===== src/rtl/module_pipereg_skid.sv =====
// Elastic valid/ready pipeline register with a two-entry skid buffer.
// Upstream ready comes straight from a flop; flush drops everything and presents a bubble.
module module_pipereg_skid #(
   parameter int          WIDTH     = 32,
   parameter logic [31:0] NOP_VALUE = 32'h0000_0013
) (
   input  logic             clk_i,
   input  logic             rst_i,
   input  logic             flush_i,
   input  logic             s_valid_i,
   output logic             s_ready_o,
   input  logic [WIDTH-1:0] s_data_i,
   output logic             m_valid_o,
   input  logic             m_ready_i,
   output logic [WIDTH-1:0] m_data_o,
   output logic [1:0]       occupancy_o
);

   // Bubble value fitted to the payload width: low bits kept, upper bits zero.
   function automatic logic [WIDTH-1:0] fit_nop();
      logic [WIDTH-1:0] v;
      v = '0;
      for (int i = 0; i < WIDTH && i < 32; i++) begin
         v[i] = NOP_VALUE[i];
      end
      return v;
   endfunction

   localparam logic [WIDTH-1:0] NOP_W = fit_nop();

   typedef enum logic [1:0] {
      ST_EMPTY = 2'd0,
      ST_ONE   = 2'd1,
      ST_TWO   = 2'd2
   } state_t;

   state_t           state_reg, state_next;
   logic [WIDTH-1:0] main_reg, main_next;
   logic [WIDTH-1:0] skid_reg, skid_next;
   logic             m_valid_reg;
   logic             s_ready_reg;
   logic             in_xfer;
   logic             out_xfer;

   assign in_xfer  = s_valid_i & s_ready_reg;
   assign out_xfer = m_valid_reg & m_ready_i;

   always_comb begin
      state_next = state_reg;
      main_next  = main_reg;
      skid_next  = skid_reg;
      if (flush_i) begin
         state_next = ST_EMPTY;
         main_next  = NOP_W;
         skid_next  = NOP_W;
      end else begin
         case (state_reg)
            ST_EMPTY: begin
               if (in_xfer) begin
                  state_next = ST_ONE;
                  main_next  = s_data_i;
               end
            end
            ST_ONE: begin
               if (in_xfer && out_xfer) begin
                  main_next = s_data_i;
               end else if (in_xfer) begin
                  state_next = ST_TWO;
                  skid_next  = s_data_i;
               end else if (out_xfer) begin
                  state_next = ST_EMPTY;
                  main_next  = NOP_W;
               end
            end
            ST_TWO: begin
               // Ready is low here, so only the drain side can move.
               if (out_xfer) begin
                  state_next = ST_ONE;
                  main_next  = skid_reg;
                  skid_next  = NOP_W;
               end
            end
            default: begin
               state_next = ST_EMPTY;
               main_next  = NOP_W;
               skid_next  = NOP_W;
            end
         endcase
      end
   end

   // Handshake outputs are registered from the next state so they match it exactly.
   always_ff @(posedge clk_i) begin
      if (rst_i) begin
         state_reg   <= ST_EMPTY;
         main_reg    <= NOP_W;
         skid_reg    <= NOP_W;
         m_valid_reg <= 1'b0;
         s_ready_reg <= 1'b1;
      end else begin
         state_reg   <= state_next;
         main_reg    <= main_next;
         skid_reg    <= skid_next;
         m_valid_reg <= (state_next != ST_EMPTY);
         s_ready_reg <= (state_next != ST_TWO);
      end
   end

   assign s_ready_o   = s_ready_reg;
   assign m_valid_o   = m_valid_reg;
   assign m_data_o    = main_reg;
   assign occupancy_o = state_reg;

endmodule


===== config.mk =====
export PLATFORM = ihp-sg13g2
export DESIGN_NAME = module_pipereg_skid
export DESIGN_NICKNAME = d
export VERILOG_FILES = /design/src/rtl/module_pipereg_skid.sv
export SDC_FILE = /design/constraint.sdc
export NUM_CORES = 1
export LEC_CHECK = 0
export BUFFER_PORTS_ARGS = -buffer_cell sg13g2_buf_2
export CAP_MARGIN = 20
export CORE_ASPECT_RATIO = 1.25
export CORE_MARGIN = 20
export CORE_UTILIZATION = 32
export DETAILED_ROUTE_END_ITERATION = 10
export PLACE_DENSITY = 0.53
export REMOVE_ABC_BUFFERS = 1
export SYNTH_ARGS = -nofsm -noshare
export SYNTH_HDL_FRONTEND = slang
export SYNTH_SLANG_ARGS = --single-unit

===== constraint.sdc =====
create_clock -name clk_i -period 1.7 [get_ports clk_i]
set_clock_uncertainty 0.1 [all_clocks]
set_input_delay 0.34 -clock clk_i [delete_from_list [all_inputs] [get_ports clk_i]]
set_output_delay 0.34 -clock clk_i [all_outputs]
set_load 0.05 [all_outputs]

==> results.tsv, run 1 <==
metric	value	unit
CP Max Fanout	7	
Final period util	84.7	%
n_taps	0	
Crit path max-delay family	buffers and inverters	
max-slew violations	0	
grt Metal3 use	9.59	%
RePlAce Congestion	0.495	
clock sinks	68	
die area	35500	um^2
Total Wirelength	15500	um
global-route usage over all layers	6.08	%
first-pass GRT wire length	24000	um
Critical Path RT	1.77	ns
number of global-route vias before repair	3563	
commonest non-fill, non-tap cells in the layout	buf_2 (85), dfrbpq_1 (68), tiehi (68)	
cell area after synthesis	7030	um^2
Power Density	513	nW/um^2
critical path class	reg2reg	
vias	3198	
chip width	173	um
root buffer cell	buf_8	
Gates resized, CTS repair	0	
setup TNS	0	ns
Synth area leader	dfrbpq_1	
via/cell ratio	5.69	
Max Clk Rate	694	MHz
Global Route Metal4 Usage	0	%
synthesis-to-finish area growth	27.5	%
VDD IR-drop max	6.37	mV
Starting Density	32.7	%
Setup Fix Bufs, Post-CTS	0	
CTS buffer count	17	
most used routing layer	Metal2	
Worst Path Arrival	1.51	ns
Fin. Hold Viols	0	
slowest stage cell, crit path	dfrbpq_1	
final core utilization	41.8	%
Clock Latency Late Sink	0.29	ns
std cell rows	43	
Die Y	206	um
CTS clock-pin slew for the worst setup and hold paths	0.03	ns
design area	8960	um^2
area fraction of the dominant cell type after synthesis	47.4	%
PortBufs	72	
Crit. End Element	register	
Placed Instance Area	8140	um^2
worst rel slew slack	85.1	%
cts hold-fix bufs	0	
commonest non-fill, non-tap cell in the layout	buf_2	
Max clock buf depth	2	
Syn. warnings	1	
Final ANT Viol Nets	0	
share of cells above drive strength 1	19.4	%
status	finished with violations	
post-synthesis cell count	375	
number of max-cap violations	0	
crit-path cells	buf_1 > inv_1 > a22oi_1 > buf_1 > buf_2 > mux2_1	
minimum clock period	1.44	ns
failing checks	fanout limit	
Iter 0 DRT Violations	92	
startpoint types	register	
TritonRoute pass-1 iters	4	
IO Count	73	
Seq cells post-synth	68	
total grt overflow	0	
WP buf/inv	4	
H-tree depth	4	
antenna cells	0	
synth unique cells	25	
grt Metal2 use	15.3	%
CP dominant cell by count	buf_1	
Seq/Total Area, Yosys	47.4	%
routed len/inst	27.6	um
nets@finish	589	
final setup fails	0	
FILL cells	1361	
syn_area_per_cell	18.7	um^2
max-fanout violation count	1	
# DRC	0	
initial antenna violation count	0	
largest net degree at the start of global routing	17	
CP peak stage delay	0.21	ns
Least-Margin Pin Slew	0.375	ns
unrepaired setup endpoints after global routing	no	
HP Class	in2reg	
Lkg Pwr	826	nW
Core ar.	21500	um^2
TritonCTS clock tree	done	
main area contributors after synthesis	dfrbpq_1 (47%), mux2_1 (16%), and2_1 (8.0%)	
Post-DP HPWL	11900	um
-- worst paths after layout --
check                  to  slack (ns)  cells past startpoint            from
max          skid_reg[21]        0.26                      6  occupancy_o[1]
min           m_data_o[9]        0.21                      3     s_data_i[9]
min reg2reg  m_data_o[29]        0.27                      2    m_data_o[29]
max reg2reg  skid_reg[21]        0.26                      6  occupancy_o[1]
-- Yosys cell counts --
master    instances
or2_1             4
a21o_1            7
nand2b_1          5
nor2_2            1
mux2_1           61
inv_1             9
o21ai_1           5
and3_1            1
and2_1           62
buf_1            18
nor3_2            1
a221oi_1         30
tiehi             1
buf_2            11
nor3_1           32
nand2_1           4
nor2_1            5
nand3_1           1
nand2_2           2
a22oi_1          34
a21oi_2           1
buf_8             9
dfrbpq_1         68
buf_16            1
a21oi_1           2
-- cell type report --
type                    count  area (um^2)  share of cell area (%)
tie cells                  68          494                    5.51
inverters                   9         49.0                   0.547
flip-flops and latches     68         3330                    37.2
multi-input cells         258         3150                    35.2
clock buffers              17          749                    8.36
clock inverters            12         65.3                   0.729
repair buffers            130         1120                    12.5
-- worst min-delay path: stages --
cell and delay [ns]:
buf_2 0.07, a22oi_1 0.08, a221oi_1 0.08
-- metal layers --
layer,part of all wire [%],wire (um),vias up
Metal5,0,0,-
Metal4,1.7,271,0
Metal3,43,6710,35
Metal2,55,8510,1441
Metal1,-,-,1722
-- metrics by stage --
step           instances  setup slack, ns  power (W)  hold slack, ns
6_report             562            0.260    0.00460           0.205
4_1_cts              562            0.252    0.00465           0.187
2_1_floorplan        403            -1.00    0.00246           0.260
5_1_grt              562            0.152    0.00475           0.194
3_3_place_gp         533            0.218    0.00260           0.262
3_5_place_dp         533            0.193    0.00260           0.262
-- kinds of logic (layout without fill, tap and decap cells) --
logic type | count (synthesis) | after routing | share of synthesized area (%)
other cells | 1 | 68 | 0.103
buf+inv | 48 | 168 | 7.65
simple gates | 118 | 118 | 15.2
compound gates | 79 | 79 | 13.8
flops | 68 | 68 | 47.4
mux | 61 | 61 | 15.8
-- where the power goes --
group / internal, W / switching (W)
combinational: 0.000138 / 0.000229
clock: 0.00143 / 0.000591
sequential: 0.00220 / 0.0000155
Power figures use the tool's default switching activity.
==> run 2: changes to the inputs <==
- PLACE_DENSITY: 0.53 -> 0.54
- clock period: 1.7 -> 1.2 ns (I/O delays scaled with it)
==> run 2 against run 1 <==
  * The flow still finishes with violations (fanout limit)
  * Non-clock buffer count increased by 28
  * Clock power increased by 42%
  * Cell count increased by 5.0%
  * Sequential share of layout area decreased by 2.7 points
  * Power increased by 44%
  * Die area unchanged
  * Via count increased by 3.4%
  * Register-to-register slack got worse by 0.22 ns
  * Worst hold slack got worse by 0.10 ns
  * First-iteration DRC count increased by 78%
  * Cell area increased by 8.1%
  * Global-route usage increased by 0.056 points
  * Largest cell class unchanged
  * Largest power group unchanged
==> results.tsv, run 2 (synthesis results as in run 1) <==
metric	value	unit	change
status	finished with violations		
failing checks	fanout limit		
Crit. End Element	output pin		
Total Wirelength	15700	um	+1.5%
clock sinks	68		unchanged
VDD IR-drop max	5.83	mV	-8.5%
RePlAce Congestion	0.510		+2.9%
CP peak stage delay	0.23	ns	+0.02 ns
final core utilization	45.2	%	+3.4 points
H-tree depth	4		unchanged
max-fanout violation count	1		unchanged
Die Y	206	um	unchanged
Worst Path Arrival	0.82	ns	-0.69 ns
antenna cells	0		unchanged
via/cell ratio	5.61		-1.5%
# DRC	0		unchanged
worst rel slew slack	93.2	%	+8.1 points
Final ANT Viol Nets	0		unchanged
slowest stage cell, crit path	dfrbpq_2		
CP dominant cell by count	buf_4		
minimum clock period	1.16	ns	
cts hold-fix bufs	0		unchanged
worst setup margin	0.0389	ns	-0.221 ns
first-pass GRT wire length	24000	um	unchanged
startpoint types	register		
TritonCTS clock tree	done		
unrepaired setup endpoints after global routing	yes		
std cell rows	43		unchanged
FILL cells	1293		-5.0%
IO Count	73		unchanged
root buffer cell	buf_8		
final setup fails	0		unchanged
Clock Latency Late Sink	0.30	ns	about the same
number of global-route vias before repair	3485		-2.2%
Placed Instance Area	8640	um^2	+6.1%
n_taps	0		unchanged
Iter 0 DRT Violations	164		+78%
crit-path cells	buf_4 > buf_4		
Fin. Hold Viols	0		unchanged
CTS clock-pin slew for the worst setup and hold paths	0.03	ns	about the same
Starting Density	32.7	%	unchanged
TritonRoute pass-1 iters	4		unchanged
chip width	173	um	unchanged
Lkg Pwr	809	nW	-2.0%
Post-DP HPWL	12200	um	+2.9%
max-slew violations	0		unchanged
HP Class	in2reg		
Max Clk Rate	861	MHz	
CP Max Fanout	7		unchanged
share of cells above drive strength 1	27.3	%	+7.9 points
number of max-cap violations	0		unchanged
Final period util	96.8	%	
routed len/inst	26.6	um	-3.4%
CTS buffer count	17		unchanged
vias	3308		+3.4%
nets@finish	617		+4.8%
initial antenna violation count	0		unchanged
commonest non-fill, non-tap cells in the layout	buf_2 (94), tiehi (68), dfrbpq_1 (65)		
die area	35500	um^2	unchanged
PortBufs	72		unchanged
critical path class	reg2out		
global-route usage over all layers	6.14	%	+0.056 points
synthesis-to-finish area growth	37.9	%	
design area	9690	um^2	+8.1%
Max clock buf depth	2		unchanged
commonest non-fill, non-tap cell in the layout	buf_2		
largest net degree at the start of global routing	17		unchanged
Least-Margin Pin Slew	0.171	ns	-0.204 ns
total grt overflow	0		unchanged
Critical Path RT	0.86	ns	-0.91 ns
worst slack, placed	-0.0614	ns	-0.254 ns
final hold slack	0.105	ns	-0.0996 ns
Power Density	682	nW/um^2	+33%
Core ar.	21500	um^2	unchanged
==> run 2: cell count changes in the layout (fill, tap and decap cells not counted), sizes merged <==
cell  delta
buf     +28
==> run 2: cell type report <==
type,count,area (um^2),area share [%]
clock inverter,12,65.3,0.674
timing repair buffer,158,1820,18.8
multi-input combinational,258,3170,32.7
sequential,68,3340,34.4
inverter,9,49.0,0.506
tie,68,494,5.09
clock buffer,17,749,7.74
==> run 2: worst paths after layout <==
path                   from        endpoint  slack [ns]  depth (start not counted)
max reg2reg  occupancy_o[1]    m_data_o[17]        0.04                          6
min            s_data_i[16]    m_data_o[16]        0.11                          3
min reg2reg    m_data_o[27]    m_data_o[27]        0.27                          2
max          occupancy_o[1]  occupancy_o[1]        0.04                          2
==> run 2: worst max-delay path: cells and delay by family (launching register included) <==
| kind | cells | cell delay, ns |
|---|---|---|
| buf+inv | 2 | 0.29 |
| flops | 1 | 0.23 |
==> run 2: where the power goes <==
part	switching (W)	internal [W]	total [W]
Sequential	0.0000211	0.00311	0.00313
Combinational	0.000337	0.000270	0.000607
Clock	0.000839	0.00202	0.00286
==> run 2: layer usage <==
layer   part of all wire [%]  vias to the layer above  global-route usage, %  wire [um]
Metal1                     -                     1785                      -          -
Metal2                    56                     1474                   15.7       8760
Metal3                    43                       49                   9.48       6750
Metal4                   1.3                        0                      0        207
Metal5                     0                        -                      0          0
==> run 2: per-stage QoR <==
| step | cells | power [W] | setup TNS, ns |
|---|---|---|---|
| after CTS | 579 | 0.00664 | 0 |
| after global routing | 590 | 0.00680 | -0.308 |
| after floorplan | 403 | 0.00348 | -79.46 |
| after global placement | 549 | 0.00374 | -1.13 |
| final | 590 | 0.00660 | 0 |
| after detailed placement | 549 | 0.00375 | -1.50 |
==> run 2: repair_timing <==
item / in CTS / in global routing
setup buffers: 1 / 11
pin swaps: 1 / 10
endpoints found under the setup margin: 7 / 60
gates resized for setup: 4 / 20
==> run 3: changes to the inputs <==
- ABC_AREA: unset -> 1
==> run 3 against run 2 <==
  * The run still ends with fanout limit unresolved
  * Wire length is 2.3% higher
  * Sequential share of layout area fell by 1.1 points
  * Synthesized cell count up 46%
  * Largest power group unchanged
==> results.tsv, run 3 <==
metric	value	unit	change
vias	3723		+13%
chip width	176	um	+1.9%
Worst Path Arrival	1.23	ns	+0.41 ns
H-tree depth	4		unchanged
Worst Setup EP	skid_reg[20]		
share of cells above drive strength 1	24.0	%	-3.3 points
HP Class	in2reg		
std cell rows	44		+2.3%
crit-path cells	nand2_2 > buf_1 > o21ai_1 > buf_2 > nand2_2 > inv_8 > buf_8 > nor2_1 > nor2_1		
Global Route Metal4 Usage	0	%	unchanged
max-slew violations	0		unchanged
CP Max Fanout	8		+1
Fin. Hold Viols	0		unchanged
Max clock buf depth	2		unchanged
cts hold-fix bufs	0		unchanged
minimum clock period	1.16	ns	+0.00197 ns
r2r startpoint	m_valid_o		
final core utilization	44.4	%	-0.70 points
worst slack, placed	-0.0974	ns	-0.0360 ns
commonest non-fill, non-tap cell in the layout	nand2_1		
slowest stage cell, crit path	dfrbpq_2		
critical path class	reg2reg		
Syn. warnings	1		unchanged
most used routing layer	Metal2		
max-fanout violation count	1		unchanged
Die Y	210	um	+2.0%
Total Wirelength	16100	um	+2.3%
largest net degree at the start of global routing	17		unchanged
# DRC	0		unchanged
main area contributors after synthesis	dfrbpq_1 (45%), nand2_1 (13%), nor2_1 (11%)		
FILL cells	1466		+13%
IO Count	73		unchanged
Critical Path RT	1.27	ns	+0.41 ns
total grt overflow	0		unchanged
CTS clock-pin slew for the worst setup and hold paths	0.03	ns	about the same
root buffer cell	buf_8		
grt Metal3 use	9.17	%	-0.31 points
Seq cells post-synth	68		unchanged
worst rel slew slack	93.0	%	-0.15 points
final setup fails	0		unchanged
CTS buffer count	17		unchanged
reg-to-reg setup timing slack	0.04	ns	about the same
status	finished with violations		
RePlAce Congestion	0.494		-3.0%
Clock Latency Late Sink	0.30	ns	about the same
first-pass GRT wire length	25300	um	+5.2%
design area	10000	um^2	+3.3%
cell area after synthesis	7380	um^2	+5.1%
unrepaired setup endpoints after global routing	yes		
Core ar.	22500	um^2	+4.9%
synthesis-to-finish area growth	35.5	%	
Metal4 WL	157	um	-24%
Synth area leader	dfrbpq_1		
Iter 0 DRT Violations	134		-18%
VDD IR-drop max	10.5	mV	+80%
initial antenna violation count	0		unchanged
Crit. End Element	register		
reg2reg end	skid_reg[20]		
critical path startpoint	m_valid_o		
commonest non-fill, non-tap cells in the layout	nand2_1 (129), nor2_1 (116), buf_2 (89)		
Metal3 routed WL	6730	um	-0.34%
Lkg Pwr	830	nW	+2.5%
number of global-route vias before repair	3900		+12%
die area	36900	um^2	+4.0%
via/cell ratio	4.88		-13%
Power Density	685	nW/um^2	+0.52%
Seq/Total Area, Yosys	45.1	%	-2.3 points
syn_area_per_cell	13.5	um^2	-28%
CP peak stage delay	0.19	ns	-0.04 ns
Worst Reg-to-Reg Cells	9		+3
nets@finish	790		+28%
clock sinks	68		unchanged
Post-synth top flop	dfrbpq_1		
antenna cells	0		unchanged
synth unique cells	20		-20%
Least-Margin Pin Slew	0.174	ns	+0.00366 ns
Max Clk Rate	860	MHz	-0.17%
failing checks	fanout limit		
post-synthesis cell count	549		+46%
Final ANT Viol Nets	0		unchanged
grt Metal2 use	16.0	%	+0.28 points
global-route usage over all layers	6.09	%	-0.044 points
worst setup margin	0.0369	ns	-0.00197 ns
n_taps	0		unchanged
PortBufs	72		unchanged
count leader, synth	nand2_1		
TritonRoute pass-1 iters	6		+2
number of max-cap violations	0		unchanged
startpoint types	register		
routed len/inst	21.1	um	-21%
Starting Density	32.8	%	+0.057 points
area fraction of the dominant cell type after synthesis	45.1	%	-2.3 points
wl on Metal2	9200	um	+5.0%
Placed Instance Area	9080	um^2	+5.1%
most instantiated cells after synthesis	nand2_1 (133), nor2_1 (117), dfrbpq_1 (68), nand3_1 (68), inv_1 (36)		
Final period util	96.9	%	+0.16 points
TritonCTS clock tree	done		
Post-DP HPWL	12700	um	+3.7%
run 3: worst min path at each step:
stage | from | endpoint | slack [ns] | cells after the start
floorplan | skid_reg[0] | skid_reg[0] | 0.18 | 2
global placement | skid_reg[11] | skid_reg[11] | 0.20 | 2
detailed placement | skid_reg[27] | skid_reg[27] | 0.20 | 2
CTS | s_data_i[28] | skid_reg[28] | 0.04 | 3
global route | s_data_i[28] | skid_reg[28] | 0.03 | 3
finish | s_data_i[28] | skid_reg[28] | 0.05 | 3
run 3: timing repair:
action                     4_1_cts  5_1_grt
setup buffers                    0        6
pin swaps                        0        6
setup endpoints to repair        2       56
gates resized for setup          3       12
run 3: power breakdown:
group          internal, W  switching [W]
logic             0.000340       0.000461
clock network      0.00202       0.000862
registers          0.00314      0.0000261
total              0.00551        0.00135
run 3: area by class of cell:
class	count	area, um^2	area share, %
clock buffer	17	749	7.49
clock inverter	12	65.3	0.653
inverter	39	236	2.36
multi-input combinational	400	3350	33.5
sequential	68	3340	33.3
tie	68	494	4.93
timing repair buffer	159	1770	17.7
run 3: through the flow:
step	power [W]	setup TNS [ns]	instances	hold slack, ns
floorplan	0.00365	-65.56	575	0.184
global placement	0.00398	-0.486	728	0.198
detailed placement	0.00399	-1.60	728	0.200
CTS	0.00691	0	757	0.0363
global route	0.00711	-0.237	763	0.0307
finish	0.00686	0	763	0.0464
run 3: cell families (layout without fill, tap and decap cells):
kind of cell           after synthesis  after routing  share of synthesized area [%]
buffers and inverters               80            227                           9.71
DFF                                 68             68                           45.1
AOI/OAI and AO/OA                   37             37                           4.55
and+or+nand+nor                    363            363                           40.5
other                                1             68                         0.0983
run 3: per-layer routing:
layer,up-vias,share of wire [%]
Metal1,2113,-
Metal2,1573,57
Metal3,37,42
Metal4,0,0.98
Metal5,-,0
run 3: worst max-delay path: cells and delay by family (launching register included):
| kind | cells | cell delay (ns) |
|---|---|---|
| AO/OA/AOI/OAI | 1 | 0.09 |
| flip-flops | 1 | 0.19 |
| AND/OR/NAND/NOR | 4 | 0.30 |
| buffers and inverters | 4 | 0.35 |
